`src/rtl/uart_tx_arbiter.sv`:
```
// uart_tx_arbiter
//   Shares one UART transmitter among NUM_REQ byte requesters. Each frame it
//   grants one requester, captures its byte, pulses tx_start for one cycle and
//   holds tx_data stable for the whole frame plus GUARD idle cycles. The
//   transmitter has no busy output, so frame occupancy is counted here.
//
//   Configuration macro: UART_TX_ARB_FIXED_PRIO_EN
//     undefined : round-robin arbitration (default)
//     defined   : fixed priority, lowest valid index wins, no pointer register
//
// Ports
//   clk        in   clock
//   RSTn       in   asynchronous active-low reset
//   req_valid  in   [NUM_REQ]    per-requester byte valid
//   req_data   in   [8*NUM_REQ]  byte of requester i on bits [8i+7:8i]
//   req_ready  out  [NUM_REQ]    one-hot accept strobe
//   tx_start   out  1            one-cycle start pulse to the transmitter
//   tx_data    out  8            byte to the transmitter
//   busy       out  1            high whenever the FSM is not idle
//   grant_id   out  [ID_W]       index of the last granted requester
//   dbg_state  out  2            current FSM state (0 idle, 1 launch, 2 wait, 3 guard)
//
// Handshake: a requester holds req_valid/req_data until it sees req_ready high;
// req_ready is combinational in the idle cycle and the byte is consumed on that
// clock edge. Dropping req_valid before acceptance withdraws the request.
module uart_tx_arbiter #(
  parameter int NUM_REQ = 4,
  parameter int DIVISOR = 10,
  parameter int GUARD   = 2,
  localparam int ID_W   = (NUM_REQ > 1) ? $clog2(NUM_REQ) : 1
) (
  input  logic                   clk,
  input  logic                   RSTn,
  input  logic [NUM_REQ-1:0]     req_valid,
  input  logic [8*NUM_REQ-1:0]   req_data,
  output logic [NUM_REQ-1:0]     req_ready,
  output logic                   tx_start,
  output logic [7:0]             tx_data,
  output logic                   busy,
  output logic [ID_W-1:0]        grant_id,
  output logic [1:0]             dbg_state
);

  // Start-bit delay + start bit + 8 data bits + stop bit.
  localparam logic [31:0] FRAME_LAST = 32'(11 * DIVISOR - 1);
  localparam logic [31:0] GUARD_LAST = (GUARD > 0) ? 32'(GUARD - 1) : 32'd0;

  typedef enum logic [1:0] {
    S_IDLE   = 2'd0,
    S_LAUNCH = 2'd1,
    S_WAIT   = 2'd2,
    S_GUARD  = 2'd3
  } state_t;

  state_t            r_state;
  logic [7:0]        r_tx_data;
  logic [ID_W-1:0]   r_grant_id;
  logic [31:0]       r_wait_cnt;
  logic [31:0]       r_guard_cnt;

  logic              w_found;
  logic [ID_W-1:0]   w_winner;
  logic [ID_W-1:0]   w_idx;
  logic [7:0]        w_byte;
  logic [NUM_REQ-1:0] w_ready;

`ifndef UART_TX_ARB_FIXED_PRIO_EN
  localparam int SUM_W = ID_W + 1;
  logic [ID_W-1:0]   r_ptr;
  logic [SUM_W-1:0]  w_sum;
`endif

  // Winner search: the first valid index starting at the pointer (or at 0
  // in fixed-priority mode). The sum is one bit wider so the wrap subtract
  // works for non-power-of-two NUM_REQ.
  always_comb begin
    w_found  = 1'b0;
    w_winner = '0;
    w_idx    = '0;
`ifndef UART_TX_ARB_FIXED_PRIO_EN
    w_sum    = '0;
`endif
    for (int k = 0; k < NUM_REQ; k++) begin
`ifdef UART_TX_ARB_FIXED_PRIO_EN
      w_idx = ID_W'(k);
`else
      w_sum = {1'b0, r_ptr} + SUM_W'(k);
      if (w_sum >= SUM_W'(NUM_REQ)) begin
        w_sum = w_sum - SUM_W'(NUM_REQ);
      end
      w_idx = w_sum[ID_W-1:0];
`endif
      if (!w_found && req_valid[w_idx]) begin
        w_found  = 1'b1;
        w_winner = w_idx;
      end
    end
  end

  always_comb begin
    w_byte = '0;
    for (int j = 0; j < NUM_REQ; j++) begin
      if (w_winner == ID_W'(j)) begin
        w_byte = req_data[j*8 +: 8];
      end
    end
  end

  // Gated by RSTn so no requester sees an accept while reset is held.
  always_comb begin
    w_ready = '0;
    if (RSTn && (r_state == S_IDLE) && w_found) begin
      w_ready[w_winner] = 1'b1;
    end
  end

  always_ff @(posedge clk or negedge RSTn) begin
    if (!RSTn) begin
      r_state     <= S_IDLE;
      r_tx_data   <= '0;
      r_grant_id  <= '0;
      r_wait_cnt  <= '0;
      r_guard_cnt <= '0;
`ifndef UART_TX_ARB_FIXED_PRIO_EN
      r_ptr       <= '0;
`endif
    end else begin
      case (r_state)
        S_IDLE: begin
          if (w_found) begin
            r_tx_data  <= w_byte;
            r_grant_id <= w_winner;
`ifndef UART_TX_ARB_FIXED_PRIO_EN
            if (w_winner == ID_W'(NUM_REQ - 1)) begin
              r_ptr <= '0;
            end else begin
              r_ptr <= w_winner + 1'b1;
            end
`endif
            r_state <= S_LAUNCH;
          end
        end
        S_LAUNCH: begin
          r_wait_cnt <= '0;
          r_state    <= S_WAIT;
        end
        S_WAIT: begin
          if (r_wait_cnt == FRAME_LAST) begin
            r_wait_cnt <= '0;
            if (GUARD == 0) begin
              r_state <= S_IDLE;
            end else begin
              r_guard_cnt <= '0;
              r_state     <= S_GUARD;
            end
          end else begin
            r_wait_cnt <= r_wait_cnt + 32'd1;
          end
        end
        S_GUARD: begin
          if (r_guard_cnt == GUARD_LAST) begin
            r_guard_cnt <= '0;
            r_state     <= S_IDLE;
          end else begin
            r_guard_cnt <= r_guard_cnt + 32'd1;
          end
        end
        default: begin
          r_state     <= S_IDLE;
          r_tx_data   <= '0;
          r_grant_id  <= '0;
          r_wait_cnt  <= '0;
          r_guard_cnt <= '0;
`ifndef UART_TX_ARB_FIXED_PRIO_EN
          r_ptr       <= '0;
`endif
        end
      endcase
    end
  end

  // tx_start comes straight from the state register, so it cannot glitch.
  assign tx_start  = (r_state == S_LAUNCH);
  assign busy      = (r_state != S_IDLE);
  assign tx_data   = r_tx_data;
  assign grant_id  = r_grant_id;
  assign req_ready = w_ready;
  assign dbg_state = r_state;

endmodule

```
`config.mk`:
```
export PLATFORM = asap7
export DESIGN_NAME = uart_tx_arbiter
export DESIGN_NICKNAME = d
export VERILOG_FILES = /design/src/rtl/uart_tx_arbiter.sv
export SDC_FILE = /design/constraint.sdc
export NUM_CORES = 1
export LEC_CHECK = 0
export BUFFER_PORTS_ARGS = -buffer_cell BUFx3_ASAP7_75t_R
export CORE_MARGIN = 1.2
export CORE_UTILIZATION = 50
export CORNER = TC
export CTS_CLUSTER_SIZE = 30
export DETAILED_ROUTE_END_ITERATION = 6
export PLACE_DENSITY = 0.82
export SLEW_MARGIN = 20
export SYNTH_ARGS = -nofsm -noshare
export SYNTH_HDL_FRONTEND = slang
export SYNTH_SLANG_ARGS = --single-unit
```
`constraint.sdc`:
```
# times in ps, capacitances in fF
create_clock -name clk -period 363 [get_ports clk]
set_input_delay 90.75 -clock clk [delete_from_list [all_inputs] [get_ports clk]]
set_output_delay 90.75 -clock clk [all_outputs]
set_load 5 [all_outputs]
```
# Word level (Yosys, flattened, before mapping)
# Index checks and enable logic that the tools add are counted.
word_totals:
  register_bits: 78
  output_inout_bits: 18
  elab_cells: 91
op_classes:
  eq_ne: 11
  muxes: 37
  n_lt_le_gt_ge: 10
  n_reduce_logical: 17
  n_addsub: 10
op_table:
  columns: ["cell", "count"]
  rows:
  - ["32-bit one-hot mux with 2 select lines", 2]
  - ["32-bit two-way mux", 3]
  - ["32-bit by 1-bit adder with 32-bit output, second input constant", 2]
  - ["32-bit by 1-bit == test with 1-bit output, second input constant", 1]
  - ["32-bit by 7-bit == test with 1-bit output, second input constant", 1]
  - ["8-bit two-way mux", 4]
  - ["2-bit two-way mux", 12]
  - ["2-bit by 3-bit < comparator with 1-bit output, second input constant", 5]
  - ["3-bit >= comparator, second input constant", 3]
  - ["1-bit two-way mux", 9]
  - ["1-bit binary-select mux with 2-bit select", 4]
  - ["2-bit == test, second input constant", 4]
  - ["2-bit one-hot mux with 4 select lines", 1]
  - ["2-bit by 1-bit subtractor with 2-bit output, second input constant", 4]
  - ["2-bit by 2-bit adder with 3-bit output, second input constant", 2]
  - ["1-bit logical AND", 6]
  - ["2-bit != test, second input constant", 3]
  - ["2-bit nonzero test", 3]
  - ["2-bit by 1-bit == test with 1-bit output, second input constant", 2]
  - ["2-bit logical NOT", 2]
  - ["4-bit two-way mux", 1]
  - ["2-bit AND reduction", 2]
  - ["2-bit by 1-bit adder with 3-bit output, second input constant", 1]
  - ["2-bit by 3-bit >= comparator with 1-bit output, second input constant", 1]
  - ["5 further kinds", 7]

# Longest topological paths before layout
# Gate-level depths: netlist of the first run.
depth:
  depth_word: 19
  ltp_mapped: 8

# Least setup slack after synthesis of the first run
# OpenSTA, ideal clock, no wires.
synth_timing:
  path_kind: "reg-to-output"
  from: "register r_ptr[1]"
  to: "output req_ready[0]"
  t_arrival_ps: 266.4
  path_buffers: 2
  setup_slack_ps: 5.8
  t_required_ps: 272.2
  stages_incl_launch_ff: 7
  path_cell_list: "DFFASRHQNx1 > BUFx2 > INVx1 > AND3x1 > AO221x1 > BUFx2 > AND4x1"
synth_between:
  elab_chain_len: 19
  word_cells_on_any_way: 44
synth_rtl:
  columns: ["element", "line", "text"]
  rows:
  - ["start, declared", "69", "logic [ID_W-1:0] r_ptr;"]
  - ["start signal, assigned", "137", "r_ptr <= w_winner + 1'b1;"]
  - ["parallel branches: the longest is 18 deep, another holds 2-bit by 1-bit adder with 3-bit output", null, null]
  - ["4-bit two-way mux (*)", "112", "if (RSTn && (r_state == S_IDLE) && w_found) begin"]
  - ["end, declared", "36", "output logic [NUM_REQ-1:0] req_ready,"]
# Every way passes the cells marked *. The select of a mux whose other input is x is not followed.

# Worst setup path after layout of the first run
layout_timing:
  from: "register r_ptr[1]"
  to: "output req_ready[3]"
# The elaborated chain is that of the path after synthesis.

==> metrics.csv, run 1 <==
stage,metric,value,unit
yosys,Yosys top cell area share,38.6,%
global_route,M2 Track Usage GR,21.5,%
power_and_ir_drop,VDD IR-drop max,3.17,mV
yosys,"flops & latches, synth",78,
global_route,GR peak layer,M2,
setup_path,startpoint types,register,
die,die height,14.8,um
yosys,top post-synthesis cells by area,"DFFASRHQNx1 39%, OR4x1 6.4%, AO21x1 5.4%",
setup_path,critical path required time,272,ps
power_and_ir_drop,total leakage power,71.5,nW
clocking,Skew-Pair Late Insertion Delay,64,ps
power_and_ir_drop,pwr/cell area,10300,nW/um2
timing,final worst slack,-31.7,ps
clocking,Clock Sink Count,78,
cells_and_area,Final nets,765,
clocking,Root Buffer Master,BUFx4,
timing,final hold viol count,0,
clocking,clock-pin slew on the worst setup and hold paths,25,ps
yosys,Async SR Flop Fraction,100,%
timing,Final Slew Violations,0,
routing,Detail Route Antenna Nets,0,
timing,Final Cycle Share,109,%
yosys,leading area contributor after synthesis,DFFASRHQNx1,
setup_path,critical path data arrival time,304,ps
die,Die W,14.8,um
global_route,gr ovfl total,0,
run_status,status,finished with violations,
global_route,largest net degree at the start of global routing,52,
yosys,Commonest cells post-synth,"78 x DFFASRHQNx1, 67 x INVx1, 48 x OR4x1",
global_route,vias in the first global route,5900,
global_route,first-pass GRT wire length,2780,um
cells_and_area,FILL cells,754,
yosys,top_reg_cell synth,DFFASRHQNx1,
setup_path,Setup CP Type,reg2out,
run_status,failing checks,negative setup slack,
run,Max-cap violations,0,
setup_path,r2r setup slk,12,ps
die,Die ar.,218,um2
placement,port bufs,55,
placement,HPWL Detailed,1260,um
timing,RSZ-0062 raised after global routing,yes,
clocking,CTS HTree Levels,3,
timing,# setup viols final,4,
die,IO Pins,56,
clocking,CTS Hold Bufs,0,
cells_and_area,Area Overhead vs Synth,18.7,%
routing,Routed WL,1730,um
routing,vias per inst,7.81,
yosys,Yosys cell types,38,
clocking,Max Buffers Root-to-Sink,2,
yosys,Syn Area/Cell,0.134,um2
timing,Achievable Freq,2530,MHz
cells_and_area,"Core Util, Final",60.8,%
setup_path,crit-path max FO,5,
yosys,Syn Inst Count,572,
timing,Worst-Margin Slew,155,ps
routing,via count,6418,
yosys,most frequent cell after synthesis,DFFASRHQNx1,
routing,Initial DRC Count,182,
global_route,GR Util All Layers,9.78,%
routing,DRC,0,
clocking,CTS tree,done,
power_and_ir_drop,Final Power,0.936,mW
clocking,Inserted Clock Buffers,9,
cells_and_area,ANT cells,0,
global_route,GR Util M3,20.8,%
die,Rows,45,
die,core footprint,150,um2
routing,DRT Pass-1 Iters,4,
global_route,M4 Use GR,2.11,%
yosys,Synth Warn #,1,
timing,clock skew,4.45,ps
timing,Slew Limit Headroom,51.6,%
timing,minimum clock period,395,ps
cells_and_area,share of cells above drive strength 1,31.0,%
yosys,Post-Syn Area,76.6,um2
worst_hold_path,HP Class,in2async,
yosys,sequential area share after synthesis,38.6,%
routing,Avg WL per Cell,2.10,um
die,initial cell density of the core,51.2,%
placement,Final GP Congestion,0.565,
setup_path,crit end category,output port,
## per-stage QoR
stage	cells	TNS (ps)	worst slack (ps)	hold slack [ps]	area, um2
floorplan	649	0	5.85	55.2	80.0
global placement	793	0	15.6	57.4	87.8
detailed placement	793	0	10.4	57.4	87.8
CTS	816	-110	-33.3	19.7	90.4
global route	822	-152	-42.7	16.9	91.0
finish	822	-110	-31.7	21.7	91.0
## flip-flops by register name, indices dropped and copies added, names as in the netlist
signal / flops
dbg_state: 2
r_guard_cnt: 32
r_wait_cnt: 32
grant_id: 2
tx_data: 8
r_ptr: 2
## worst paths after layout
kind,startpoint,end,depth (start not counted)
worst min-delay path,RSTn,tx_data[7]$_DFFE_PN0P_,1
worst max register to register,r_wait_cnt[2]$_DFFE_PN0P_,r_wait_cnt[24]$_DFFE_PN0P_,5
min in group clk,grant_id[1]$_DFFE_PN0P_,grant_id[1]$_DFFE_PN0P_,1
max in group asynchronous,RSTn,r_wait_cnt[0]$_DFFE_PN0P_,2
worst max-delay path,r_ptr[1]$_DFFE_PN0P_,req_ready[3],6
worst min register to register,grant_id[1]$_DFFE_PN0P_,grant_id[1]$_DFFE_PN0P_,1
## final cells by class
cell class / instances / area [um2] / share of cell area [%]
tap: 90 / 2.62 / 2.88
tie: 78 / 3.41 / 3.75
clock buffer: 14 / 1.72 / 1.89
sequential: 78 / 29.6 / 32.5
multi-input combinational: 390 / 41.4 / 45.5
clock inverter: 2 / 0.146 / 0.160
timing repair buffer: 103 / 9.13 / 10.0
inverter: 67 / 2.97 / 3.27
## critical path, cell delays in order (launching register included)
cell	delay (ps)
DFFASRHQNx1	80
BUFx3	34
NAND2x1	12
AO21x1	21
OA211x2	33
AND4x1	33
BUFx3	25
## power by group
| part | internal (mW) | total, mW | switching (mW) |
|---|---|---|---|
| Sequential | 0.220 | 0.244 | 0.0241 |
| Combinational | 0.222 | 0.515 | 0.293 |
| Clock | 0.0884 | 0.177 | 0.0885 |
## cells by family after synthesis
family	count (synthesis)	synth area share (%)
and+or+nand+nor	226	28.4
AOI/OAI and AO/OA	159	24.5
buffers and inverters	103	7.48
DFF	78	38.6
xor gates and xnor gates	5	1.05
other	1	0.0571
## what timing repair did
item                       CTS  global route
setup endpoints to repair    5             4
setup buffers                7             6
pin swaps                    6             4
hold endpoints to repair     0             0
resized for setup            3             2
## per-layer routing
layer  share of wire (%)  wire [um]  vias to the layer above
M4                    11        185                       52
M6                     0          0                        0
M2                    33        578                     3532
M3                    52        903                      485
M7                     0          0                        -
M5                   3.4         59                        0
M1                     -          -                     2349
## layout by cell type (no fill, tap or decap), drive strengths merged, types with 3 or more instances in the layout
master and instances:
AO22 3, OR2 16, AND4 34, BUF 117, AO31 5, OR4 49
XNOR2 3, TIEHI 78, OR3 34, AND2 26, AND3 10, OAI21 22
INV 69, NOR2 23, OA21 25, AO221 14, AOI21 4, AND5 6
DFFASRHQN 78, NAND2 14, OR5 11, OAI22 3, AO21 49, AOI22 7
NOR3 3, OA211 17
No activity file was read; power rests on OpenSTA's default activity.
==> inputs of run 2 (changes only) <==
Settings changed: CORE_UTILIZATION 50 to 40, PLACE_DENSITY 0.82 to 0.7.
==> metrics.csv, run 2 (same netlist as run 1, synthesis figures left out) <==
stage,metric,value,unit,change
die,initial cell density of the core,41.2,%,-10 points
timing,final hold viol count,0,,unchanged
worst_hold_path,hold endpoint,grant_id[1]$_DFFE_PN0P_,,
timing,Final Slew Violations,0,,unchanged
cells_and_area,most frequent cells in the layout,"94 x BUFx3, 78 x DFFASRHQNx1, 78 x TIEHIx1, 66 x INVx1, 48 x OR4x1",,
worst_hold_path,Worst Hold Depth,1,,
die,core footprint,186,um2,+24%
placement,Final GP Congestion,0.551,,-2.6%
clocking,CTS Hold Bufs,0,,unchanged
clocking,clock-pin slew on the worst setup and hold paths,23,ps,-2 ps
clocking,Root Buffer Master,BUFx4,,
clocking,CTS tree,done,,
setup_path,crit-path max FO,5,,unchanged
clocking,Max Buffers Root-to-Sink,2,,unchanged
global_route,largest net degree at the start of global routing,79,,+52%
placement,port bufs,55,,unchanged
power_and_ir_drop,Final Power,0.901,mW,-3.7%
clocking,CTS HTree Levels,3,,unchanged
placement,HPWL Detailed,1260,um,-0.41%
power_and_ir_drop,total leakage power,70.3,nW,-1.6%
power_and_ir_drop,VDD IR-drop max,2.61,mV,-18%
clocking,Inserted Clock Buffers,9,,unchanged
clocking,Clock Sink Count,78,,unchanged
die,die height,16.2,um,+9.9%
die,IO Pins,56,,unchanged
timing,Slew Limit Headroom,53.7,%,+2.1 points
setup_path,worst r2r dst,r_guard_cnt[22]$_DFFE_PN0P_,,
timing,final worst slack,-30.2,ps,+1.59 ps
worst_hold_path,HP Class,reg2reg,,
routing,Routed WL,1740,um,+0.87%
cells_and_area,Area Overhead vs Synth,17.9,%,
run_status,failing checks,negative setup slack,,
setup_path,Setup CP Type,reg2out,,
worst_hold_path,Min-Delay Startpoint,grant_id[1]$_DFFE_PN0P_,,
die,Rows,50,,+11%
timing,Worst-Margin Slew,148,ps,-6.72 ps
setup_path,critical path data arrival time,302,ps,-2 ps
setup_path,critical path required time,272,ps,about the same
cells_and_area,FILL cells,950,,+26%
timing,Achievable Freq,2540,MHz,+0.40%
routing,Avg WL per Cell,2.11,um,+0.62%
power_and_ir_drop,pwr/cell area,9970,nW/um2,-3.1%
timing,clock skew,4.49,ps,+0.0380 ps
routing,Detail Route Antenna Nets,0,,unchanged
cells_and_area,Final nets,758,,-0.92%
timing,minimum clock period,393,ps,-1.59 ps
setup_path,r2r setup slk,17,ps,+4 ps
routing,Initial DRC Count,183,,+0.55%
cells_and_area,ANT cells,0,,unchanged
setup_path,startpoint types,register,,
setup_path,Reg2Reg Depth,7,,+2
global_route,GR Util All Layers,8.09,%,-1.7 points
cells_and_area,post-route cell area,90.4,um2,-0.69%
timing,# setup viols final,4,,unchanged
timing,RSZ-0062 raised after global routing,yes,,
run,Max-cap violations,0,,unchanged
routing,via count,6267,,-2.4%
timing,Final Cycle Share,108,%,-0.44 points
cells_and_area,share of cells above drive strength 1,30.1,%,-0.90 points
clocking,Skew-Pair Late Insertion Delay,65,ps,about the same
routing,DRT Pass-1 Iters,4,,unchanged
cells_and_area,"most common cell after layout, fill and taps aside",BUFx3,,
routing,vias per inst,7.61,,-2.6%
placement,DP Area,88.0,um2,+0.17%
setup_path,reg2reg start,r_wait_cnt[5]$_DFFE_PN0P_,,
global_route,gr ovfl total,0,,unchanged
run_status,status,finished with violations,,
die,Die W,16.2,um,+9.9%
setup_path,crit end category,output port,,
die,Die ar.,264,um2,+21%
global_route,first-pass GRT wire length,2830,um,+1.7%
global_route,vias in the first global route,5705,,-3.3%
routing,DRC,0,,unchanged
[run 2: cell count changes in the layout (fill, tap and decap cells not counted), sizes merged]
cell  change
BUF       -9
INV       +1
[run 2: per-stage QoR]
step	hold WS (ps)	worst slack, ps	TNS [ps]	util (%)	instances
floorplan	55.2	5.85	0	-	649
global placement	57.1	23.9	0	47.3	802
detailed placement	58.4	21.9	0	47.3	802
CTS	57.7	-31.8	-123	48.3	818
global route	59.5	-39.5	-131	48.6	824
finish	56.9	-30.2	-87.5	48.6	824
[run 2: repair_timing]
item | in CTS | in global routing
resized for setup | 1 | 3
setup endpoints to repair | 5 | 5
setup buffers | 1 | 6
pin swaps | 3 | 11
[run 2: layout make-up]
type / instances / area (um2) / share of cell area (%)
clock buffer: 12 / 1.44 / 1.60
tie: 78 / 3.41 / 3.78
clock inverter: 3 / 0.219 / 0.242
multi-input combinational: 390 / 41.4 / 45.8
tap: 100 / 2.92 / 3.23
sequential: 78 / 29.6 / 32.7
inverter: 67 / 2.95 / 3.26
timing repair buffer: 96 / 8.49 / 9.39
[run 2: layer usage]
layer | routed length, um | vias to the layer above | GRT usage (%)
M3 | 876 | 376 | 16.3
M5 | 38 | 2 | 2.07
M2 | 646 | 3523 | 18.6
M1 | - | 2334 | -
M6 | 0 | 0 | 0
M4 | 178 | 32 | 2.35
M7 | 0 | - | 0
[run 2: critical path: stages (launching register included)]
cell	delay [ps]
DFFASRHQNx1	77
BUFx3	32
NAND2x1	11
AO21x1	24
OA211x2	35
AND4x1	32
BUFx3	25
[run 2: how the worst max path moves through the flow]
stage,startpoint,to,depth (start not counted)
floorplan,r_ptr[1]$_DFFE_PN0P_,req_ready[0],6
global placement,req_valid[0],req_ready[1],6
detailed placement,req_valid[0],req_ready[1],6
CTS,r_ptr[1]$_DFFE_PN0P_,req_ready[1],5
global route,r_ptr[1]$_DFFE_PN0P_,req_ready[1],6
finish,r_ptr[1]$_DFFE_PN0P_,req_ready[1],6
[run 2: where the power goes]
part,leakage (nW),internal (mW),switching [mW]
Clock,2.02,0.0754,0.0869
Combinational,56.6,0.207,0.288
Sequential,11.7,0.220,0.0235
